===== src/rtl/tdc_multichan.sv =====
// Multichannel event timestamper: per-channel capture slots arbitrated into one AXI-S output register.
// Pulse-to-tvalid latency is 2 cycles; the output register holds while tready is low, and channels that are still pending drop further events and set their lost flag.
module tdc_multichan #(
  parameter int NCH           = 4,
  parameter int COUNTER_WIDTH = 32,
  parameter int ARB_MODE      = 0,
  localparam int CH_BITS      = (NCH > 1) ? $clog2(NCH) : 1,
  localparam int DATA_WIDTH   = 1 + CH_BITS + COUNTER_WIDTH
) (
  input  logic                  i_clk,
  input  logic                  i_rst,
  input  logic                  i_en,
  input  logic [NCH-1:0]        i_s,
  output logic [DATA_WIDTH-1:0] o_m_axis_tdata,
  output logic                  o_m_axis_tvalid,
  input  logic                  i_m_axis_tready,
  output logic                  o_lost_any
);

  logic [COUNTER_WIDTH-1:0] r_cnt;
  logic [COUNTER_WIDTH-1:0] r_ts [NCH];
  logic [NCH-1:0]           r_pend;
  logic [NCH-1:0]           r_lost;
  logic                     r_lost_any;
  logic                     r_vld;
  logic [DATA_WIDTH-1:0]    r_dat;
  logic [CH_BITS-1:0]       r_last_grant;

  logic [CH_BITS-1:0]       w_grant;
  logic [CH_BITS-1:0]       w_idx;
  logic                     w_found;
  logic                     w_load;
  logic                     w_take;
  logic [NCH-1:0]           w_drain;

  always_ff @(posedge i_clk or posedge i_rst) begin
    if (i_rst) begin
      r_cnt <= '0;
    end else if (i_en) begin
      r_cnt <= r_cnt + COUNTER_WIDTH'(1);
    end else begin
      r_cnt <= '0;
    end
  end

  // Arbitration is gated by i_en so nothing new is emitted while disabled.
  always_comb begin
    w_found = 1'b0;
    w_grant = '0;
    w_idx   = '0;
    for (int i = 0; i < NCH; i++) begin
      if (ARB_MODE == 1) begin
        w_idx = CH_BITS'(i);
      end else begin
        w_idx = CH_BITS'((int'(r_last_grant) + 1 + i) % NCH);
      end
      if (!w_found && i_en && r_pend[w_idx]) begin
        w_found = 1'b1;
        w_grant = w_idx;
      end
    end
  end

  assign w_load = !r_vld || i_m_axis_tready;
  assign w_take = w_load && w_found;

  always_comb begin
    w_drain = '0;
    for (int k = 0; k < NCH; k++) begin
      w_drain[k] = w_take && (w_grant == CH_BITS'(k));
    end
  end

  // A slot being drained this cycle is free for a same-cycle capture.
  always_ff @(posedge i_clk or posedge i_rst) begin
    if (i_rst) begin
      r_pend     <= '0;
      r_lost     <= '0;
      r_lost_any <= 1'b0;
      for (int k = 0; k < NCH; k++) begin
        r_ts[k] <= '0;
      end
    end else if (!i_en) begin
      r_pend     <= '0;
      r_lost     <= '0;
      r_lost_any <= 1'b0;
    end else begin
      for (int k = 0; k < NCH; k++) begin
        if (i_s[k] && (!r_pend[k] || w_drain[k])) begin
          r_ts[k]   <= r_cnt;
          r_pend[k] <= 1'b1;
          r_lost[k] <= 1'b0;
        end else if (i_s[k]) begin
          r_lost[k]  <= 1'b1;
          r_lost_any <= 1'b1;
        end else if (w_drain[k]) begin
          r_pend[k] <= 1'b0;
          r_lost[k] <= 1'b0;
        end
      end
    end
  end

  always_ff @(posedge i_clk or posedge i_rst) begin
    if (i_rst) begin
      r_vld        <= 1'b0;
      r_dat        <= '0;
      r_last_grant <= CH_BITS'(NCH - 1);
    end else if (w_load) begin
      r_vld <= w_found;
      if (w_found) begin
        r_dat        <= {r_lost[w_grant], w_grant, r_ts[w_grant]};
        r_last_grant <= w_grant;
      end
    end
  end

  assign o_m_axis_tdata  = r_dat;
  assign o_m_axis_tvalid = r_vld;
  assign o_lost_any      = r_lost_any;

endmodule


===== config.mk =====
export PLATFORM = asap7
export DESIGN_NAME = tdc_multichan
export DESIGN_NICKNAME = d
export VERILOG_FILES = /design/src/rtl/tdc_multichan.sv
export SDC_FILE = /design/constraint.sdc
export NUM_CORES = 1
export LEC_CHECK = 0
export ABC_AREA = 1
export BUFFER_PORTS_ARGS = -buffer_cell BUFx2_ASAP7_75t_R
export CORE_ASPECT_RATIO = 1.1
export CORE_UTILIZATION = 60
export CORNER = BC
export DETAILED_ROUTE_END_ITERATION = 7
export PLACE_DENSITY = 0.8
export RECOVER_POWER = 100
export SKIP_CTS_REPAIR_TIMING = 1
export SLEW_MARGIN = 0
export SYNTH_ARGS = -nofsm -noshare
export SYNTH_HDL_FRONTEND = slang
export SYNTH_SLANG_ARGS = --single-unit

===== constraint.sdc =====
# times in ps, capacitances in fF
create_clock -name i_clk -period 1610 [get_ports i_clk]
set_clock_uncertainty 5 [all_clocks]
set_input_delay 241.5 -clock i_clk [delete_from_list [all_inputs] [get_ports i_clk]]
set_output_delay 241.5 -clock i_clk [all_outputs]
set_load 1 [all_outputs]

==> results of run 1 <==
[cells in the final DEF, fill, tap and decap left out]
cell type,count
AO21x1,52
OAI21x1,50
AND5x1,1
AOI211x1,2
AND2x2,21
DFFASRHQNx1,207
NOR2x2,1
TIEHIx1,207
OR2x2,3
AOI22x1,48
OA211x2,1
OA21x2,132
NAND2x1,186
NAND2x2,3
AND4x1,1
BUFx2,55
NAND3x1,5
XOR2x2,1
OR4x1,1
AND3x1,19
BUFx8,28
NOR3x1,1
AOI21x1,45
NOR2x1,51
OR5x1,1
XNOR2x2,1
INVx1,142
BUFx4,3
AO22x1,8
[worst paths after layout]
path | endpoint | cells after the start
min | r_ts[104] | 1
max in group asynchronous | r_ts[22] | 3
max reg2reg | r_ts[56] | 15
min reg2reg | r_ts[104] | 1
min in group asynchronous | o_m_axis_tdata[33] | 2
max | r_ts[56] | 14
[through the flow]
stage	setup WS [ps]	util, %	instances	hold WS [ps]
finish	586.6	67.07	1400	30.04
floorplan	826.6	-	1250	31.91
CTS	801.0	67.28	1400	30.11
global placement	739.8	65.04	1362	32.47
global route	557.7	67.07	1400	30.35
detailed placement	734.9	65.04	1362	32.87
[registers in the layout (all words and copies together), names as in the netlist]
register         count
o_lost_any           1
r_ts               128
r_pend               4
o_m_axis_tvalid      1
r_lost               4
r_cnt               32
o_m_axis_tdata      35
r_last_grant         2
[worst max-delay path, cell delays in order]
cell and delay [ps]:
BUFx2 39, INVx1 104, AOI21x1 27, NAND2x1 33
NAND2x2 14, NOR2x1 20, NAND3x1 17, NAND2x2 10
BUFx2 72, INVx1 143, AOI21x1 36, INVx1 19
NAND2x1 162, OA21x2 46
[metal layers]
layer  GRT usage, %  up-vias  share of wire, %
M7                0        -                 0
M6                0        0                 0
M5            1.515        0               1.7
M4            1.758       58                10
M3            22.15      578                52
M2            25.52     5626                36
M1                -     3603                 -
[layout make-up]
class                           count  area share (%)
Clock buffer                       38           3.343
Timing Repair Buffer               48           2.047
Tie cell                          207           5.295
Inverter                          142           3.633
Sequential cell                   207           45.89
Multi-Input combinational cell    634           37.67
Tap cell                          124           2.115
[cells by family after synthesis]
group / count (synthesis) / share of synthesized area, %
simple gates: 294 / 17.34
buf+inv: 202 / 7.225
flops: 207 / 50.83
other cells: 1 / 0.02833
compound gates: 338 / 24.37
xor+xnor: 2 / 0.2078
[power by group]
group / internal (mW) / leakage [nW] / switching [mW]
registers: 0.227 / 22.9 / 0.0404
clock network: 0.0880 / 4.79 / 0.0652
logic: 0.187 / 47.0 / 0.256
total: 0.502 / 74.7 / 0.362
==> impl_metrics.yaml, run 1 <==
drt:
  via_per_inst: 7.046
  wirelength_um: 2778
  first_pass_iters: 4
  drtIter0Drc: 247
  post-route-drc-count: 0
  wl_m3_um: 1451
  final_antenna_net_count: 0
  wire_per_inst_um: 1.984
  dr_wl_m4_um: 283
  vias: 9865
  drt-m2-wl_um: 994
sta:
  hold_violations: 0
  period_needed_ps: 1023
  slew_headroom_pct: -68.15
  report.final.slew_viol_count: 401
  setup_viol: 0
  fmax_mhz: 977.2
  timing.setup.tns_ps: 0
  fin_crit_sh_pct: 63.56
  rsz0062_at_grt: "no"
  tightestPinTransition_ps: 538.1
placed_design:
  portBuffers: 44
  dp_hpwl_um: 1717
  placed_cell_area_um2: 165.8
  gp_congestion: 0.5681
power_and_ir_drop:
  p_leak_nw: 74.69
  power_density_mw_per_mm2: 5053
  design_power_total_mw: 0.8640
  ir_worst_vdd_mv: 3.565
yosys:
  yosys.area.top_type: "DFFASRHQNx1"
  yosys-top-cells-count: "DFFASRHQNx1, NAND2x1, INVx1, OA21x2, AO21x1"
  synth-seq-cells: 207
  syn_inst: 1044
  synth.top_cell.area_share_pct: 50.83
  yosys_warnings: 1
  synth_area_um2: 154.4
  postSynthAreaPerCell_um2: 0.1479
  synthFlopType: "DFFASRHQNx1"
  yosysMostFrequentCell: "DFFASRHQNx1"
  ys_top_cells_by_area: "DFFASRHQNx1, NAND2x1, OA21x2"
  synthArstFlopShare_pct: 100.0
  ys_types: 30
  ys_seq_area_share_pct: 50.83
grt:
  gr-total-overflow: 0
  grt_max_degree: 126
  grtUsageTotal_pct: 10.41
  grt_first_pass_wirelength_um: 4556
  grt_pass1_vias: 8950
layout:
  regArea_um2: 78.47
  design_area_um2: 171.0
  fillers: 1368
  antenna-diode-count: 0
  final_layout_size_suffix_gt1_share_pct: 19.51
  area_delta_synth_final_pct: 10.76
  multi_input_area_um2: 64.41
  fin_nets: 1271
cts:
  clk_pin_slew_ps: 12
  clock_sinks: 207
  root_buffer: "BUFx4"
  clock_latency_ps: 70
  clockBufferDepth: 3
  htreeDepth: 1
  cts-buffers-inserted: 23
  cts_tree: "done"
setup_path:
  cp-startpoint: "i_en"
  worst_setup_path_end_kind: "flip-flop"
  ff2ff_setup_slack_ps: 785
  cp.arrival_ps: 1071
  cp.required_ps: 1658
  crit_type: "in -> reg"
  critPathMaxFanout: 62
  startpoint_type: "input port"
  r2r-start: "r_last_grant[0]"
outcome:
  violations: "max-capacitance violations, max-slew violations"
  outcome: "complete, but fails checks"
hold_path:
  min-delay-start: "r_cnt[8]"
  hp-class: "reg -> reg"
floorplanning:
  io_pins: 45
  dieArea_um2: 325.5
  initial_core_util_pct: 60.56
  dieWidth_um: 17.29
  fp.dieH_um: 18.82
  placementRows: 62
  core-area_um2: 254.9
job:
  max-cap-violations: 6
(Power assumes the default switching activity.)
==> run 2: changes to the inputs <==
==> constraint.sdc (replaced) <==
# times in ps, capacitances in fF
create_clock -name i_clk -period 950 [get_ports i_clk]
set_clock_uncertainty 5 [all_clocks]
set_input_delay 142.5 -clock i_clk [delete_from_list [all_inputs] [get_ports i_clk]]
set_output_delay 142.5 -clock i_clk [all_outputs]
set_load 1 [all_outputs]
==> run 2 against run 1 <==
Highest routed layer unchanged. Hold slack got worse by 0.74 ps. The run still ends with max-capacitance violations, max-slew violations unresolved. Register-to-register slack worse by 540 ps. Clock-buffer cell count rose by 3. Sequential power rose by 69%. Sequential cell count did not move. Non-clock buffer count grew 5. Largest cell class unchanged. Global-route usage rose by 0.17 points. Sequential share of layout area shrank 0.21 points.
==> impl_metrics.yaml, run 2 (same netlist as run 1, synthesis figures left out) <==
power_and_ir_drop:
  power_density_mw_per_mm2: 8643
  p_leak_nw: 75.28
  ir_worst_vdd_mv: 5.245
drt:
  via_per_inst: 7.060
  vias: 9941
  drtIter0Drc: 207
  first_pass_iters: 4
  drt-m2-wl_um: 1024
  dr_wl_m4_um: 294
  post-route-drc-count: 0
  wl_m3_um: 1483
  final_antenna_net_count: 0
  wire_per_inst_um: 2.030
  wirelength_um: 2858
sta:
  period_needed_ps: 802.1
  slew_headroom_pct: -39.68
  rsz0062_at_grt: "no"
  hold_violations: 0
  tightestPinTransition_ps: 447.0
  setup_viol: 0
  report.final.slew_viol_count: 292
  timing.setup.tns_ps: 0
  fmax_mhz: 1247
  fin_crit_sh_pct: 84.44
floorplanning:
  fp.dieH_um: 18.82
  core-area_um2: 254.9
  io_pins: 45
  dieArea_um2: 325.5
  placementRows: 62
  initial_core_util_pct: 60.56
  dieWidth_um: 17.29
setup_path:
  cp_slowest_cell: "NAND2x1"
  startpoint_type: "input port"
  cp.arrival_ps: 859
  critPathMaxFanout: 62
  worst_setup_path_end_kind: "flip-flop"
  crit_family: "simple AND/OR/NAND/NOR gates"
  cp.required_ps: 1007
  crit_path_frequent_cell: "AOI21x1"
  path_cells: "BUFx2 -> INVx1 -> AOI21x1 -> NAND2x1 -> NAND3x1 -> OAI21x1 -> BUFx2 -> AOI21x1 -> AOI21x1 -> INVx2 -> NAND2x1 -> NOR2x1 -> AO21x1"
  cp_slowest_stage_delay_ps: 174
  crit_type: "in -> reg"
  path_buf_inv: 4
grt:
  grt_first_pass_wirelength_um: 4583
  grtUsageTotal_pct: 10.58
  grt_pass1_vias: 9056
  gr-total-overflow: 0
  grt_max_degree: 117
placed_design:
  gp_congestion: 0.5573
  portBuffers: 44
  dp_hpwl_um: 1755
layout:
  final_util_pct: 67.38
  top_register: "r_ts"
  antenna-diode-count: 0
  area_delta_synth_final_pct: 11.26
  final_layout_size_suffix_gt1_share_pct: 20.09
  fillers: 1357
  largest_reg_flops: 128
  fin_nets: 1277
  layout_common_cells: "DFFASRHQNx1, TIEHIx1, NAND2x1, INVx1, OA21x2"
outcome:
  violations: "max-capacitance violations, max-slew violations"
  outcome: "complete, but fails checks"
cts:
  cts_tree: "done"
  clockBufferDepth: 3
  htreeDepth: 1
  cts-buffers-inserted: 24
  clock_latency_ps: 71
  clk_pin_slew_ps: 13
  root_buffer: "BUFx4"
  clock_sinks: 207
hold_path:
  hp-class: "reg -> reg"
job:
  max-cap-violations: 4
run 2: metrics by stage:
step | std cells | instance area (um^2) | hold WS [ps] | setup WS (ps) | power (mW)
after floorplan | 1250 | 163.4 | 31.91 | 265.6 | 1.095
after global placement | 1366 | 166.3 | 32.48 | 267.6 | 1.198
after detailed placement | 1366 | 166.3 | 32.89 | 258.1 | 1.204
after CTS | 1407 | 172.4 | 30.70 | 331.1 | 1.475
after global routing | 1408 | 171.8 | 30.76 | 141.9 | 1.537
final | 1408 | 171.8 | 29.30 | 147.9 | 1.484
run 2: layout make-up:
type	instances	area [um^2]	area share, %
Tap cell	124	3.616	2.105
Timing Repair Buffer	53	3.878	2.258
Tie cell	207	9.054	5.272
Clock buffer	41	6.094	3.548
Inverter	142	6.226	3.625
Sequential cell	207	78.47	45.69
Multi-Input combinational cell	634	64.41	37.50
run 2: worst paths after layout:
check	startpoint	to	slack, ps	cells past startpoint
min reg2reg	r_cnt[10]	r_ts[106]	29	1
min in group asynchronous	i_rst	o_m_axis_tdata[32]	124	2
min	r_cnt[10]	r_ts[106]	29	1
max	i_en	r_ts[45]	148	13
max reg2reg	r_last_grant[0]	r_ts[45]	243	14
max in group asynchronous	i_rst	r_last_grant[0]	523	3
run 2: power by group:
group | total, mW | switching, mW | internal (mW)
Combinational | 0.758 | 0.439 | 0.319
Sequential | 0.454 | 0.0696 | 0.385
Clock | 0.272 | 0.113 | 0.159
run 2: metal layers:
| metal | up-vias | part of all wire, % | GRT usage [%] |
|---|---|---|---|
| M4 | 66 | 10 | 1.650 |
| M1 | 3617 | - | - |
| M3 | 594 | 52 | 22.39 |
| M2 | 5664 | 36 | 25.97 |
| M7 | - | 0 | 0 |
| M6 | 0 | 0 | 0 |
| M5 | 0 | 2.0 | 1.771 |
==> run 3: changes to the inputs <==
--- a/config.mk
+++ b/config.mk
@@ -5,7 +5,7 @@
 export SDC_FILE = /design/constraint.sdc
 export NUM_CORES = 1
 export LEC_CHECK = 0
-export ABC_AREA = 1
+export ABC_AREA = 0
 export BUFFER_PORTS_ARGS = -buffer_cell BUFx2_ASAP7_75t_R
 export CORE_ASPECT_RATIO = 1.1
 export CORE_UTILIZATION = 60
==> constraint.sdc (replaced) <==
# times in ps, capacitances in fF
create_clock -name i_clk -period 830 [get_ports i_clk]
set_clock_uncertainty 5 [all_clocks]
set_input_delay 124.5 -clock i_clk [delete_from_list [all_inputs] [get_ports i_clk]]
set_output_delay 124.5 -clock i_clk [all_outputs]
set_load 1 [all_outputs]
==> run 3 against run 2 <==
The flow still finishes with violations (max-capacitance violations, max-slew violations). Routed wire length increased by 12%. Final cell count increased by 3.1%. Synthesized cell count rose by 6.2%. Core utilization is 1.0 points lower. Critical path depth decreased by 3. Non-clock buffer count grew 6. Power rose by 21%. Global-route usage increased by 0.33 points. Critical path type is now reg -> reg. Largest power group unchanged. Highest routed layer is now M7.
==> impl_metrics.yaml, run 3 <==
layout:
  layout_common_cells: "DFFASRHQNx1, TIEHIx1, INVx1, OA211x2, NAND2x1"
  top_register: "r_ts"
  area_delta_synth_final_pct: 9.100
  fin_nets: 1316
  antenna-diode-count: 0
  final_cells: 1451
  final_layout_size_suffix_gt1_share_pct: 33.54
  fillers: 1449
  largest_reg_flops: 128
yosys:
  synthFlopType: "DFFASRHQNx1"
  yosysMostFrequentCell: "DFFASRHQNx1"
  ys_seq_area_share_pct: 45.68
  postSynthAreaPerCell_um2: 0.1549
  syn_inst: 1109
  ys_top_cells_by_area: "DFFASRHQNx1, OA211x2, AO211x2"
  yosys.area.top_type: "DFFASRHQNx1"
  synth-seq-cells: 207
  yosys-top-cells-count: "DFFASRHQNx1, INVx1, OA211x2, NAND2x1, AOI21x1"
  synth_area_um2: 171.8
  ys_types: 36
  synthArstFlopShare_pct: 100.0
  yosys_warnings: 1
  synth.top_cell.area_share_pct: 45.68
setup_path:
  critPathMaxFanout: 66
  worst_setup_path_end_kind: "flip-flop"
  crit_type: "reg -> reg"
  startpoint_type: "flip-flop"
  cp.required_ps: 888
  cp.arrival_ps: 646
drt:
  wirelength_um: 3192
  wire_per_inst_um: 2.200
  first_pass_iters: 4
  post-route-drc-count: 0
  wl_m3_um: 1666
  vias: 10970
  dr_wl_m4_um: 373
  top_layer: "M7"
  drt-m2-wl_um: 1076
  via_per_inst: 7.562
  drtIter0Drc: 301
  final_antenna_net_count: 0
sta:
  report.final.slew_viol_count: 152
  hold-worst-slack_ps: 34.23
  timing.setup.tns_ps: 0
  rsz0062_at_grt: "no"
  slew_headroom_pct: -13.32
  tightestPinTransition_ps: 362.6
  fmax_mhz: 1700
  setup_viol: 0
  fin_ws_ps: 241.8
  hold_violations: 0
  period_needed_ps: 588.2
  fin_crit_sh_pct: 70.87
placed_design:
  dp_hpwl_um: 2049
  portBuffers: 44
  dp_cells: 1413
  gp_congestion: 0.5615
  pre_cts_ws_ps: 243.0
job:
  max-cap-violations: 2
floorplanning:
  dieArea_um2: 358.0
  io_pins: 45
  fp.dieH_um: 19.75
  dieWidth_um: 18.13
  core-area_um2: 282.4
  placementRows: 65
  initial_core_util_pct: 60.82
power_and_ir_drop:
  p_switching_mw: 0.6911
  ir_worst_vdd_mv: 3.983
  p_leak_nw: 80.63
  p_clk_share_pct: 16.7
  design_power_total_mw: 1.792
  power_density_mw_per_mm2: 9560
  combPwrFrac_pct: 50.2
  power_frac_seq_pct: 33.2
  switching_share_pct: 38.58
  p_int_mw: 1.100
cts:
  clock_latency_ps: 72
  clockBufferDepth: 3
  htreeDepth: 1
  clock_sinks: 207
  cts_tree: "done"
  cts-buffers-inserted: 23
  clk_pin_slew_ps: 13
  root_buffer: "BUFx4"
grt:
  grt_first_pass_wirelength_um: 5122
  grt_pass1_vias: 10020
  gr-total-overflow: 0
  grtUsageTotal_pct: 10.91
  grt_max_degree: 101
outcome:
  outcome: "complete, but fails checks"
  violations: "max-capacitance violations, max-slew violations"
hold_path:
  hp-class: "reg -> reg"
## run 3: cell types whose count changed after synthesis, sizes merged, moves of 28 or more
cell   delta
NOR2     -47
AOI22    -45
BUF      +31
AO21     -41
AO211    +66
OA21     -62
OA31     +34
OA211   +133
OAI21    -42
AOI21    +28
INV      +34
NAND2    -58
## run 3: cells by family after synthesis
group,after synthesis,share of synthesized area (%)
AO/OA/AOI/OAI,406,33.46
buffers and inverters,267,8.675
AND/OR/NAND/NOR,222,11.59
flip-flops,207,45.68
XOR/XNOR,6,0.5687
other,1,0.02546
## run 3: path summary, 6_finish.rpt
path | start | to | slack [ps] | cells after the start
setup / recovery | r_pend[0] | r_ts[50] | 242 | 10
hold / removal | r_ts[92] | r_ts[92] | 34 | 1
setup reg to reg | r_pend[0] | r_ts[50] | 242 | 10
hold reg to reg | r_ts[92] | r_ts[92] | 34 | 1
max in group asynchronous | i_rst | r_cnt[12] | 478 | 3
min in group asynchronous | i_rst | r_cnt[15] | 125 | 2
## run 3: per-stage QoR
step | util, % | area (um^2)
final | 66.36 | 187.4
after detailed placement | 64.55 | 182.3
after global routing | 66.36 | 187.4
after CTS | 66.56 | 188.0
after floorplan | - | 180.8
after global placement | 64.38 | 181.8
## run 3: layer usage
| metal | global-route usage, % | up-vias |
|---|---|---|
| M3 | 23.24 | 748 |
| M5 | 2.065 | 2 |
| M6 | 0 | 2 |
| M2 | 25.77 | 6159 |
| M7 | 0.09470 | - |
| M4 | 2.095 | 77 |
| M1 | - | 3985 |
## run 3: power groups by stage
stage	sequential, mW	combinational (mW)	clock [mW]
final	0.594	0.899	0.298
after global routing	0.602	0.936	0.312
after CTS	0.594	0.885	0.300
after detailed placement	0.600	0.882	0
after global placement	0.599	0.871	0
after floorplan	0.585	0.807	0
## run 3: cell type report
type / instances / area (um^2) / area share, %
flip-flops and latches: 207 / 78.47 / 41.87
multi-input cells: 634 / 78.32 / 41.80
tie cells: 207 / 9.054 / 4.832
inverters: 176 / 7.713 / 4.116
clock buffers: 38 / 5.672 / 3.027
repair buffers: 59 / 4.374 / 2.334
well taps: 130 / 3.791 / 2.023
## run 3: critical path, cell delays in order, from the launching register on
cell         delay [ps]
DFFASRHQNx1         117
INVx1                44
OA211x2              31
OAI21x1              11
OA211x2              39
AOI21x1              12
BUFx2                73
AO211x2              95
AOI21x1              54
BUFx2                47
OA21x2               27
